$ cat src/rtl/gnn_mlp_engine.sv
// gnn_mlp_engine: time-multiplexed two-layer GNN MLP (hidden = X*W1, Y = hidden*W2) on one shared signed MAC.
// Optional GNN_HIDDEN_RELU_EN clamps hidden values at zero before layer 2.  Rev 1.0
`default_nettype none

module gnn_mlp_engine #(
  parameter int NODES = 4,
  parameter int FEAT  = 4,
  parameter int HID   = 4,
  parameter int OUTS  = 2,
  parameter int DW    = 5,
  parameter int OW    = 21
) (
  input  logic                        clk,
  input  logic                        rst,
  input  logic                        in_valid,
  output logic                        in_ready,
  input  logic [NODES*FEAT*DW-1:0]    x,
  input  logic [FEAT*HID*DW-1:0]      w1,
  input  logic [HID*OUTS*DW-1:0]      w2,
  output logic                        out_valid,
  input  logic                        out_ready,
  output logic [NODES*OUTS*OW-1:0]    y,
  output logic                        busy
);

  localparam int HW  = 2*DW + $clog2(FEAT);
  localparam int NW  = (NODES > 1) ? $clog2(NODES) : 1;
  localparam int FW  = (FEAT  > 1) ? $clog2(FEAT)  : 1;
  localparam int HCW = (HID   > 1) ? $clog2(HID)   : 1;
  localparam int OCW = (OUTS  > 1) ? $clog2(OUTS)  : 1;

  typedef enum logic [1:0] {IDLE, L1, L2, DONE} state_t;
  state_t state, state_nxt;

  logic [NW-1:0]  n_cnt;
  logic [HCW-1:0] h_cnt;
  logic [FW-1:0]  f_cnt;
  logic [OCW-1:0] o_cnt;

  logic signed [DW-1:0] x_r  [NODES][FEAT];
  logic signed [DW-1:0] w1_r [FEAT][HID];
  logic signed [DW-1:0] w2_r [HID][OUTS];
  logic signed [HW-1:0] hid  [NODES][HID];
  logic signed [OW-1:0] res  [NODES][OUTS];

  logic signed [OW-1:0] acc, op_a, op_b, prod, sum;
  logic signed [HW-1:0] hid_val;
  logic inner_last, mid_last, node_last, layer_done, accept;

  // Operand select: both layers share the same multiplier, widened to OW so the product never overflows.
  always_comb begin
    op_a       = '0;
    op_b       = '0;
    inner_last = 1'b0;
    mid_last   = 1'b0;
    node_last  = (n_cnt == NW'(NODES-1));
    case (state)
      L1: begin
        op_a       = {{(OW-DW){x_r[n_cnt][f_cnt][DW-1]}}, x_r[n_cnt][f_cnt]};
        op_b       = {{(OW-DW){w1_r[f_cnt][h_cnt][DW-1]}}, w1_r[f_cnt][h_cnt]};
        inner_last = (f_cnt == FW'(FEAT-1));
        mid_last   = (h_cnt == HCW'(HID-1));
      end
      L2: begin
        op_a       = {{(OW-HW){hid[n_cnt][h_cnt][HW-1]}}, hid[n_cnt][h_cnt]};
        op_b       = {{(OW-DW){w2_r[h_cnt][o_cnt][DW-1]}}, w2_r[h_cnt][o_cnt]};
        inner_last = (h_cnt == HCW'(HID-1));
        mid_last   = (o_cnt == OCW'(OUTS-1));
      end
      default: ;
    endcase
    layer_done = inner_last && mid_last && node_last;
    prod       = op_a * op_b;
    sum        = acc + prod;
`ifdef GNN_HIDDEN_RELU_EN
    hid_val    = sum[OW-1] ? '0 : sum[HW-1:0];
`else
    hid_val    = sum[HW-1:0];
`endif
  end

  always_comb begin
    state_nxt = state;
    in_ready  = 1'b0;
    busy      = 1'b0;
    case (state)
      IDLE: begin
        in_ready = !rst;
        if (in_valid && !rst) state_nxt = L1;
      end
      L1: begin
        busy = 1'b1;
        if (layer_done) state_nxt = L2;
      end
      L2: begin
        busy = 1'b1;
        if (layer_done) state_nxt = DONE;
      end
      DONE: begin
        if (out_valid && out_ready) state_nxt = IDLE;
      end
      default: state_nxt = IDLE;
    endcase
  end

  assign accept = (state == IDLE) && in_valid && in_ready;

  always_ff @(posedge clk) begin
    if (rst) state <= IDLE;
    else     state <= state_nxt;
  end

  always_ff @(posedge clk) begin
    if (rst) begin
      n_cnt     <= '0;
      h_cnt     <= '0;
      f_cnt     <= '0;
      o_cnt     <= '0;
      acc       <= '0;
      out_valid <= 1'b0;
      y         <= '0;
      for (int n = 0; n < NODES; n++) begin
        for (int h = 0; h < HID; h++)  hid[n][h] <= '0;
        for (int o = 0; o < OUTS; o++) res[n][o] <= '0;
      end
    end else begin
      case (state)
        IDLE: begin
          if (accept) begin
            for (int n = 0; n < NODES; n++)
              for (int f = 0; f < FEAT; f++)
                x_r[n][f] <= x[(n*FEAT+f)*DW +: DW];
            for (int f = 0; f < FEAT; f++)
              for (int h = 0; h < HID; h++)
                w1_r[f][h] <= w1[(f*HID+h)*DW +: DW];
            for (int h = 0; h < HID; h++)
              for (int o = 0; o < OUTS; o++)
                w2_r[h][o] <= w2[(h*OUTS+o)*DW +: DW];
          end
        end
        L1: begin
          if (inner_last) begin
            hid[n_cnt][h_cnt] <= hid_val;
            acc   <= '0;
            f_cnt <= '0;
            if (mid_last) begin
              h_cnt <= '0;
              n_cnt <= node_last ? '0 : n_cnt + NW'(1);
            end else begin
              h_cnt <= h_cnt + HCW'(1);
            end
          end else begin
            acc   <= sum;
            f_cnt <= f_cnt + FW'(1);
          end
        end
        L2: begin
          if (inner_last) begin
            res[n_cnt][o_cnt] <= sum;
            acc   <= '0;
            h_cnt <= '0;
            if (mid_last) begin
              o_cnt <= '0;
              n_cnt <= node_last ? '0 : n_cnt + NW'(1);
            end else begin
              o_cnt <= o_cnt + OCW'(1);
            end
            // The last result is still in flight on this edge, so it is taken from sum directly.
            if (layer_done) begin
              for (int n = 0; n < NODES; n++)
                for (int o = 0; o < OUTS; o++)
                  y[(n*OUTS+o)*OW +: OW] <= res[n][o];
              y[((NODES-1)*OUTS+OUTS-1)*OW +: OW] <= sum;
              out_valid <= 1'b1;
            end
          end else begin
            acc   <= sum;
            h_cnt <= h_cnt + HCW'(1);
          end
        end
        DONE: begin
          if (out_valid && out_ready) out_valid <= 1'b0;
        end
        default: ;
      endcase
    end
  end

endmodule

`default_nettype wire

$ cat config.mk
export PLATFORM = ihp-sg13g2
export DESIGN_NAME = gnn_mlp_engine
export DESIGN_NICKNAME = d
export VERILOG_FILES = /design/src/rtl/gnn_mlp_engine.sv
export SDC_FILE = /design/constraint.sdc
export NUM_CORES = 1
export LEC_CHECK = 0
export BUFFER_PORTS_ARGS = -buffer_cell sg13g2_buf_1
export CAP_MARGIN = 25
export CORE_UTILIZATION = 35
export DETAILED_ROUTE_END_ITERATION = 10
export GPL_ROUTABILITY_DRIVEN = 0
export MAX_ROUTING_LAYER = Metal4
export SLEW_MARGIN = 20
export SYNTH_ARGS = -nofsm -noshare
export SYNTH_HDL_FRONTEND = slang
export SYNTH_SLANG_ARGS = --single-unit
$ cat constraint.sdc
create_clock -name clk -period 11.05 [get_ports clk]
set_input_delay 1.6575 -clock clk [delete_from_list [all_inputs] [get_ports clk]]
set_output_delay 1.6575 -clock clk [all_outputs]
set_load 0.02 [all_outputs]
==> results.tsv, run 1 <==
stage	metric	value	unit
run_status	status	finished, violations left	
run_status	violations	max-fanout violations	
worst_setup_path	max_stage_delay	320	ps
yosys	ys_ff_latch	744	
pwr	swShare	21.42	%
routing	drtPass1Iterations	5	
worst_setup_path	worstPathRequired	11290	ps
routing	num_vias	34620	
yosys	yosysMostFrequentCell	dfrbpq_1	
pwr	p_clk_share	31.4	%
yosys	synth.area.top_cells	dfrbpq_1, mux2_1, o21ai_1	
sta	fmax	149.3	MHz
sta	fin_crit	6700	ps
sta	fanout_violations	1	
sta	setup-violations-final	0	
clock_network	cts_root_buf	buf_16	
yosys	synthMuxAreaShare	10.76	%
worst_setup_path	cp_common_cell	buf_1	
clock_network	clkSinkCount	744	
sta	hold_violations	0	
pwr	ir_drop	11200	uV
pwr	total_power	7.358	mW
pwr	intPower	5.773	mW
die	dieArea	0.2574	sq mm
final_layout	final_core_util	40.49	%
sta	slew_violations	0	
min_path	worstHoldStart	hid[2][13]$_SDFFCE_PN0P_	
routing	route.metal4.wl	5120	microns
global_routing	first_global_vias	35680	
die	initial_utilization	35.30	%
die	io_pins	375	
yosys	yosys_warnings	1	
yosys	synth_common_cells	dfrbpq_1, nand2_1, o21ai_1	
final_layout	drive_above_1_share	2.274	%
yosys	synthCells	4582	
worst_setup_path	cp-start-kind	flip-flop	
clock_network	postCtsSetupBuffers	0	
clock_network	htree_levels	4	
placement	dp.final_hpwl	141000	microns
clock_network	numCtsBuffers	111	
placement	port_buffers	374	
yosys	synth_area	0.07808	sq mm
worst_setup_path	endpoint_kind	flip-flop	
worst_setup_path	slowest_stage	nand4_1	
sta	setup-tns-final	0	ps
worst_setup_path	worstPathArrival	6940	ps
worst_setup_path	cp_max_fo	8	
routing	drc_errors	0	
pwr	seq_power_share	53.0	%
clock_network	cts-hold-fix-buffers	0	
yosys	yosys.area_share.simple	18.00	%
yosys	synthDominantCellAreaShare	46.68	%
yosys	synth_top_area_cell	dfrbpq_1	
placement	place_area	0.08436	sq mm
pwr	leakage	8659	nW
clock_network	cts-resized-gates	0	
yosys	ys_types	37	
routing	vias_per_cell	6.055	
routing	antenna_left	0	
clock_network	clockBufferDepth	3	
sta	period_share	60.63	%
worst_setup_path	critPathKind	reg -> reg	
routing	drt_iter0_markers	2035	
sta	fin_skew	23.18	ps
yosys	synth_comb_area_leader	simple AND/OR/NAND/NOR gates	
routing	routed_wl	174500	microns
yosys	ys.flop_type	dfrbpq_1	
sta	maxSlewHeadroom	67.60	%
sta	worst_pin_slew	812.3	ps
die	die_x	507.3	microns
clock_network	clk_latency	370	ps
global_routing	grt_max_degree	17	
global_routing	grt_pass1_wl	260600	microns
global_routing	gr-total-overflow	0	
final_layout	finish.instance_area	0.08955	sq mm
die	core_area	0.2212	sq mm
global_routing	track_usage	11.83	%
routing	wirelength_metal2	90260	microns
die	fp.dieH	507.3	microns
yosys	synth_xor_area_share	5.410	%
clock_network	cts_tree	built	
pwr	pwr-share-comb	15.6	%
routing	post_drt_wl_per_cell	30.51	microns
die	rows	124	
yosys	synth_seq_area_share	46.68	%
job	cap_violations	0	
global_routing	antenna_found_initial	2	
sta	rsz0062_at_grt	no	
yosys	synth_compound_area_share	12.41	%
die	well_tap_count	0	
yosys	syn_avg_cell_area	17.04	sq um
clock_network	clk_pin_slew_worst_paths	30	ps
pwr	power_density	82.17	mW/mm^2
final_layout	nNetsFinal	5918	
pwr	switchingPower	1.576	mW
min_path	min_path_type	reg -> reg	
routing	route.metal3.wl	79090	microns
final_layout	areaGrowthSynthToFinish	14.70	%
[cells in the final DEF, fill, tap and decap left out, drive strengths merged, types with 149 or more instances in the layout]
cell type  instances
nand2b           149
nand2            588
mux2             333
xnor2            220
buf              932
a21oi            335
nand3b           249
o21ai            484
nor2             227
dfrbpq           744
tiehi            744
[final timing paths]
check	to	slack, ps	cells after the start
max	res[0][41]$_SDFFCE_PN0P_	4350	32
min	hid[2][13]$_SDFFCE_PN0P_	290	2
max reg2reg	res[0][41]$_SDFFCE_PN0P_	4350	32
min reg2reg	hid[2][13]$_SDFFCE_PN0P_	290	2
[cell families (layout without fill, tap and decap cells)]
group / count (synthesis) / after routing
buffers and inverters: 579 / 970
AOI/OAI and AO/OA: 997 / 997
xor gates and xnor gates: 291 / 291
muxes: 395 / 395
DFF: 744 / 744
other: 1 / 746
and+or+nand+nor: 1575 / 1575
[metrics by stage]
stage          std cells  worst slack (ps)  hold slack [ps]
3_3_place_gp        5601              4698            282.2
5_1_grt             5718              3926            297.5
4_1_cts             5716              4439            284.7
6_report            5718              4350            290.8
3_5_place_dp        5601              4503            284.1
2_1_floorplan       5325              6846            271.2
[layer usage]
| metal | part of all wire, % | GRT usage, % | vias up |
|---|---|---|---|
| Metal4 | 2.9 | 0.1943 | 0 |
| Metal2 | 52 | 20.61 | 16060 |
| Metal3 | 45 | 14.14 | 691 |
| Metal1 | - | - | 17870 |
| Metal5 | 0 | - | - |
[power groups by stage]
| stage | Clock, mW | Combinational (mW) | Sequential [mW] |
|---|---|---|---|
| after floorplan | 0 | 0.854 | 3.90 |
| after global placement | 0 | 1.12 | 3.93 |
| after detailed placement | 0 | 1.14 | 3.93 |
| after CTS | 2.32 | 1.15 | 3.90 |
| after global routing | 2.42 | 1.26 | 3.91 |
| final | 2.31 | 1.15 | 3.90 |
[layout make-up]
class	instances	area, sq um
sequential	744	36450
clock buffer	114	5171
multi-input combinational	3258	36380
tie	744	5400
inverter	37	201.4
antenna	2	10.89
timing repair buffer	818	5937
fill	13570	131600
clock inverter	1	7.258
[flip-flops by register name (all words and copies together) (netlist names), named ones only]
| signal | flops |
|---|---|
| y | 168 |
| hid | 192 |
| out_valid | 1 |
| o_cnt | 1 |
| h_cnt | 2 |
| state | 2 |
| acc | 21 |
| w2_r | 40 |
| f_cnt | 2 |
| n_cnt | 2 |
| x_r | 80 |
| w1_r | 80 |
| res | 147 |
[critical path, delay by kind of cell, from the launching register on]
family	cells	cell delay [ps]
and+or+nand+nor	7	1400
xor gates and xnor gates	5	1120
muxes	3	580
AOI/OAI and AO/OA	9	1480
buffers and inverters	8	1750
DFF	1	230
Note: power is estimated with default switching activity, not from simulation.
==> inputs of run 2 (changes only) <==
- clock period: 11.05 -> 5.4 ns (I/O delays scaled with it)
==> run 2 against run 1 <==
The run still ends with max-fanout violations unresolved. Utilization grew 1.0 points. Total power increased by 110%. Clock power rose by 100%. Clock skew increased by 16 ps. Register-to-register slack got worse by 4000 ps. Worst setup slack worse by 4000 ps. Via count up 2.3%. Flip-flop and latch count is the same. Critical path depth decreased by 1. Global-route usage grew 0.15 points. Final cell count grew 3.8%. Cell area grew 2.5%. Highest routed layer unchanged.
==> results.tsv, run 2 (synthesis results as in run 1) <==
stage	metric	value	unit
run_status	status	finished, violations left	
run_status	violations	max-fanout violations	
pwr	ir_drop	7126	uV
routing	routed_wl	178700	microns
sta	period_share	93.03	%
final_layout	nNetsFinal	6135	
clock_network	clockBufferDepth	3	
worst_setup_path	cp_max_fo	7	
routing	vias_per_cell	5.967	
final_layout	largestRegisters	hid (192), y (168), res (147)	
sta	fin_skew	39.03	ps
sta	hold_violations	0	
job	cap_violations	0	
clock_network	cts_tree	built	
worst_setup_path	critPathKind	reg -> reg	
routing	route.metal3.wl	81610	microns
worst_setup_path	crit_cells	31	
sta	worst_pin_slew	967.3	ps
worst_setup_path	cp_top_family	compound AO/OA/AOI/OAI gates	
placement	placed_cells	5744	
routing	drt_iter0_markers	1742	
final_layout	finish.instance_area	0.09180	sq mm
final_layout	layout_commonest_cell	buf_1	
worst_setup_path	worstReg2RegEnd	res[2][20]$_SDFFCE_PN0P_	
global_routing	grt_pass1_wl	263300	microns
final_layout	drive_above_1_share	4.399	%
global_routing	gr-total-overflow	0	
sta	fanout_violations	1	
die	initial_utilization	35.30	%
placement	dp.final_hpwl	144000	microns
worst_setup_path	slowest_stage	a221oi_1	
die	dieArea	0.2574	sq mm
global_routing	grt_max_degree	17	
worst_setup_path	worstPathRequired	5640	ps
sta	fmax	199.1	MHz
final_layout	multi_input_area	0.03647	sq mm
die	rows	124	
die	io_pins	375	
worst_setup_path	critPathCapture	res[2][20]$_SDFFCE_PN0P_	
sta	setup-tns-final	0	ps
routing	drtPass1Iterations	5	
min_path	min_path_type	reg -> reg	
worst_setup_path	reg2reg_depth	31	
pwr	total_power	15.28	mW
clock_network	clkSinkCount	744	
sta	holdWs	288.3	ps
worst_setup_path	cp-start-kind	flip-flop	
routing	route.metal4.wl	5955	microns
placement	place_area	0.08583	sq mm
sta	setup-violations-final	0	
final_layout	instances_no_fill	5934	
placement	port_buffers	374	
final_layout	largest_reg_flops	192	
worst_setup_path	cp_common_cell	xnor2_1	
min_path	worstHoldStart	res[1][3]$_SDFFCE_PN0P_	
pwr	leakage	8560	nW
die	fp.dieH	507.3	microns
routing	post_drt_wl_per_cell	30.11	microns
global_routing	antenna_found_initial	1	
final_layout	regArea	0.03645	sq mm
final_layout	fillCellCount	13400	
worst_setup_path	crit_buf_inv	6	
die	well_tap_count	0	
global_routing	first_global_vias	36150	
final_layout	final_cell_mix	buf_1, tiehi, dfrbpq_1	
clock_network	htree_levels	4	
worst_setup_path	max_stage_delay	280	ps
routing	drc_errors	0	
clock_network	cts_root_buf	buf_16	
worst_setup_path	endpoint_kind	flip-flop	
clock_network	numCtsBuffers	111	
pwr	power_density	166.4	mW/mm^2
sta	maxSlewHeadroom	61.42	%
worst_setup_path	r2r_slack	380	ps
sta	fin_crit	5024	ps
final_layout	areaGrowthSynthToFinish	17.58	%
worst_setup_path	worstPathArrival	5270	ps
routing	antenna_left	0	
clock_network	clk_pin_slew_worst_paths	20	ps
clock_network	clk_latency	380	ps
routing	wirelength_metal2	91120	microns
routing	num_vias	35410	
final_layout	largest-register	hid	
die	die_x	507.3	microns
sta	slew_violations	0	
global_routing	track_usage	11.98	%
die	core_area	0.2212	sq mm
run 2: final cells by class:
type,instances,share of cell area [%]
diodes,1,0.005929
inverters,37,0.2214
multi-input cells,3258,39.73
repair buffers,1035,8.801
flip-flops and latches,744,39.70
tie cells,744,5.882
clock buffers,115,5.658
run 2: metrics by stage:
stage,utilization (%),setup WS (ps)
4_1_cts,41.16,53.94
3_3_place_gp,38.81,109.6
6_report,41.51,376.2
5_1_grt,41.51,-26.60
2_1_floorplan,-,1196
3_5_place_dp,38.81,2.996
run 2: repair_timing:
item	CTS	global route
gates resized for setup	0	42
setup buffers	2	72
hold buffers	0	0
pin swaps	1	71
setup endpoints to repair	7	42
run 2: tightest hold or removal path: cells and delay by family, from the launching register on:
family	cells	cell delay [ps]
DFF	1	170
and+or+nand+nor	1	40
AOI/OAI and AO/OA	1	50
run 2: metal layers:
layer / vias up / share of wire (%) / track usage [%]
Metal2: 16300 / 51 / 20.62
Metal5: - / 0 / -
Metal3: 819 / 46 / 14.51
Metal4: 0 / 3.3 / 0.2039
Metal1: 18300 / - / -
run 2: how the worst min path moves through the flow:
stage / end / cells past startpoint
finish: y[66]$_SDFFE_PP0P_ / 2
global placement: y[102]$_SDFFE_PP0P_ / 2
global route: y[67]$_SDFFE_PP0P_ / 2
detailed placement: y[104]$_SDFFE_PP0P_ / 2
CTS: y[94]$_SDFFE_PP0P_ / 2
floorplan: y[104]$_SDFFE_PP0P_ / 2
run 2: report_power, final:
group | switching (mW) | internal [mW]
clock | 1.64 | 3.08
combinational | 1.52 | 1.05
sequential | 0.136 | 7.85
==> inputs of run 3 (changes only) <==
- BUFFER_PORTS_ARGS: -buffer_cell sg13g2_buf_1 -> -buffer_cell sg13g2_buf_2
- PLACE_DENSITY: default -> 0.57
==> run 3 against run 2 <==
The run still ends with max-fanout violations unresolved. Flip-flop and latch count stayed put. Clock skew is 12 ps lower. Worst setup slack worse by 13 ps. Critical endpoint is now res[0][20]$_SDFFCE_PN0P_. Largest power group unchanged. Global-route usage is 0.20 points higher. Largest cell class unchanged.
==> results.tsv, run 3 (synthesis results as in run 1) <==
stage	metric	value	unit
final_layout	final_cell_mix	tiehi, dfrbpq_1, buf_1	
worst_setup_path	endpoint_kind	flip-flop	
clock_network	numCtsBuffers	110	
worst_setup_path	cp-start-kind	flip-flop	
final_layout	largest-register	hid	
global_routing	grt_max_degree	17	
placement	port_buffers	374	
placement	pre_cts_ws	59.33	ps
sta	hold_violations	0	
routing	drc_errors	0	
routing	post_drt_wl_per_cell	30.21	microns
final_layout	largest_reg_flops	192	
worst_setup_path	max_stage_delay	270	ps
final_layout	antenna-diode-count	0	
clock_network	cts_root_buf	buf_16	
final_layout	layout_commonest_cell	tiehi	
die	core_area	0.2212	sq mm
sta	fmax	198.5	MHz
sta	period_share	93.27	%
die	io_pins	375	
die	initial_utilization	35.30	%
worst_setup_path	worstPathRequired	5640	ps
clock_network	clk_latency	370	ps
die	fp.dieH	507.3	microns
global_routing	antenna_found_initial	0	
routing	antenna_left	0	
worst_setup_path	cp_top_family	compound AO/OA/AOI/OAI gates	
die	dieArea	0.2574	sq mm
clock_network	htree_levels	4	
final_layout	largestRegisters	hid (192), y (168), res (147)	
sta	maxSlewHeadroom	64.76	%
clock_network	cts-hold-fix-buffers	0	
worst_setup_path	slowest_stage	xor2_1	
sta	fanout_violations	1	
clock_network	cts_tree	built	
sta	fin_skew	26.62	ps
worst_setup_path	crit_buf_inv	8	
placement	dp.final_hpwl	146500	microns
job	cap_violations	0	
global_routing	track_usage	12.18	%
routing	vias_per_cell	5.882	
sta	fin_crit	5037	ps
run_status	status	finished, violations left	
pwr	ir_drop	3967	uV
final_layout	areaGrowthSynthToFinish	18.68	%
pwr	leakage	8496	nW
sta	setup-violations-final	0	
routing	drtPass1Iterations	7	
final_layout	fillCellCount	13550	
routing	drt_iter0_markers	1699	
pwr	power_density	165.1	mW/mm^2
worst_setup_path	critPathKind	reg -> reg	
routing	num_vias	35130	
sta	holdWs	285.4	ps
clock_network	clkSinkCount	744	
die	die_x	507.3	microns
sta	worst_slack	363.2	ps
worst_setup_path	worstPathArrival	5280	ps
clock_network	clockBufferDepth	3	
final_layout	nNetsFinal	6175	
routing	routed_wl	180400	microns
global_routing	gr-total-overflow	0	
sta	worst_pin_slew	883.5	ps
die	rows	124	
worst_setup_path	r2r_slack	360	ps
die	well_tap_count	0	
min_path	min_path_type	reg -> reg	
final_layout	drive_above_1_share	10.42	%
sta	slew_violations	0	
global_routing	grt_pass1_wl	266700	microns
clock_network	clk_pin_slew_worst_paths	20	ps
global_routing	first_global_vias	36550	
run_status	violations	max-fanout violations	
worst_setup_path	cp_max_fo	8	
run 3: cell types whose count changed in the layout (fill, tap and decap cells not counted), sizes merged:
cell,previous run,this run
buf,1150,1189
antennanp,1,0
run 3: through the flow:
| step | setup TNS (ps) | power, mW | cell area (sq um) | utilization (%) | instances |
|---|---|---|---|---|---|
| 2_1_floorplan | 0 | 9.722 | 83470 | - | 5325 |
| 3_3_place_gp | 0 | 10.63 | 87140 | 39.40 | 5830 |
| 3_5_place_dp | 0 | 10.66 | 87140 | 39.40 | 5830 |
| 4_1_cts | 0 | 15.35 | 92270 | 41.72 | 5944 |
| 5_1_grt | -9.843 | 15.86 | 92670 | 41.90 | 5972 |
| 6_report | 0 | 15.30 | 92670 | 41.90 | 5972 |
run 3: path summary, 6_finish.rpt:
check                           from                  endpoint  depth (start not counted)
max                        flip-flop  res[0][20]$_SDFFCE_PN0P_                         31
min          res[0][5]$_SDFFCE_PN0P_        y[26]$_SDFFE_PP0P_                          2
max reg2reg                flip-flop  res[0][20]$_SDFFCE_PN0P_                         31
min reg2reg  res[0][5]$_SDFFCE_PN0P_        y[26]$_SDFFE_PP0P_                          2
run 3: cell type report:
| type | instances | area (sq um) | share of cell area, % |
|---|---|---|---|
| multi-input cells | 3258 | 36460 | 39.35 |
| flip-flops and latches | 744 | 36450 | 39.34 |
| repair buffers | 1076 | 9025 | 9.739 |
| tie cells | 744 | 5400 | 5.827 |
| clock buffers | 113 | 5126 | 5.531 |
| inverters | 37 | 203.2 | 0.2193 |
run 3: what timing repair did:
| item | 4_1_cts | 5_1_grt |
|---|---|---|
| gates resized for setup | 0 | 36 |
| setup buffers | 1 | 28 |
| endpoints found under the hold margin | 0 | 0 |
| pin swaps | 1 | 28 |
| setup endpoints to repair | 1 | 53 |
run 3: worst register-to-register path: cells and delay by family (launching register included):
family | cells | stage delay, ps
AO/OA/AOI/OAI | 11 | 1690
XOR/XNOR | 4 | 830
buffers and inverters | 8 | 1060
flip-flops | 1 | 240
multiplexers | 1 | 100
AND/OR/NAND/NOR | 7 | 1000
run 3: power breakdown:
group	total (mW)	internal, mW	switching [mW]
registers	7.98	7.85	0.133
logic	2.63	1.10	1.53
clock network	4.68	3.04	1.64
run 3: metal layers:
metal   track usage, %  vias to the layer above  wire, microns
Metal1               -                    18380              -
Metal2           21.28                    16190          94980
Metal3           14.65                      559          81760
Metal4         0.03211                        0           3678
Metal5               -                        -              0
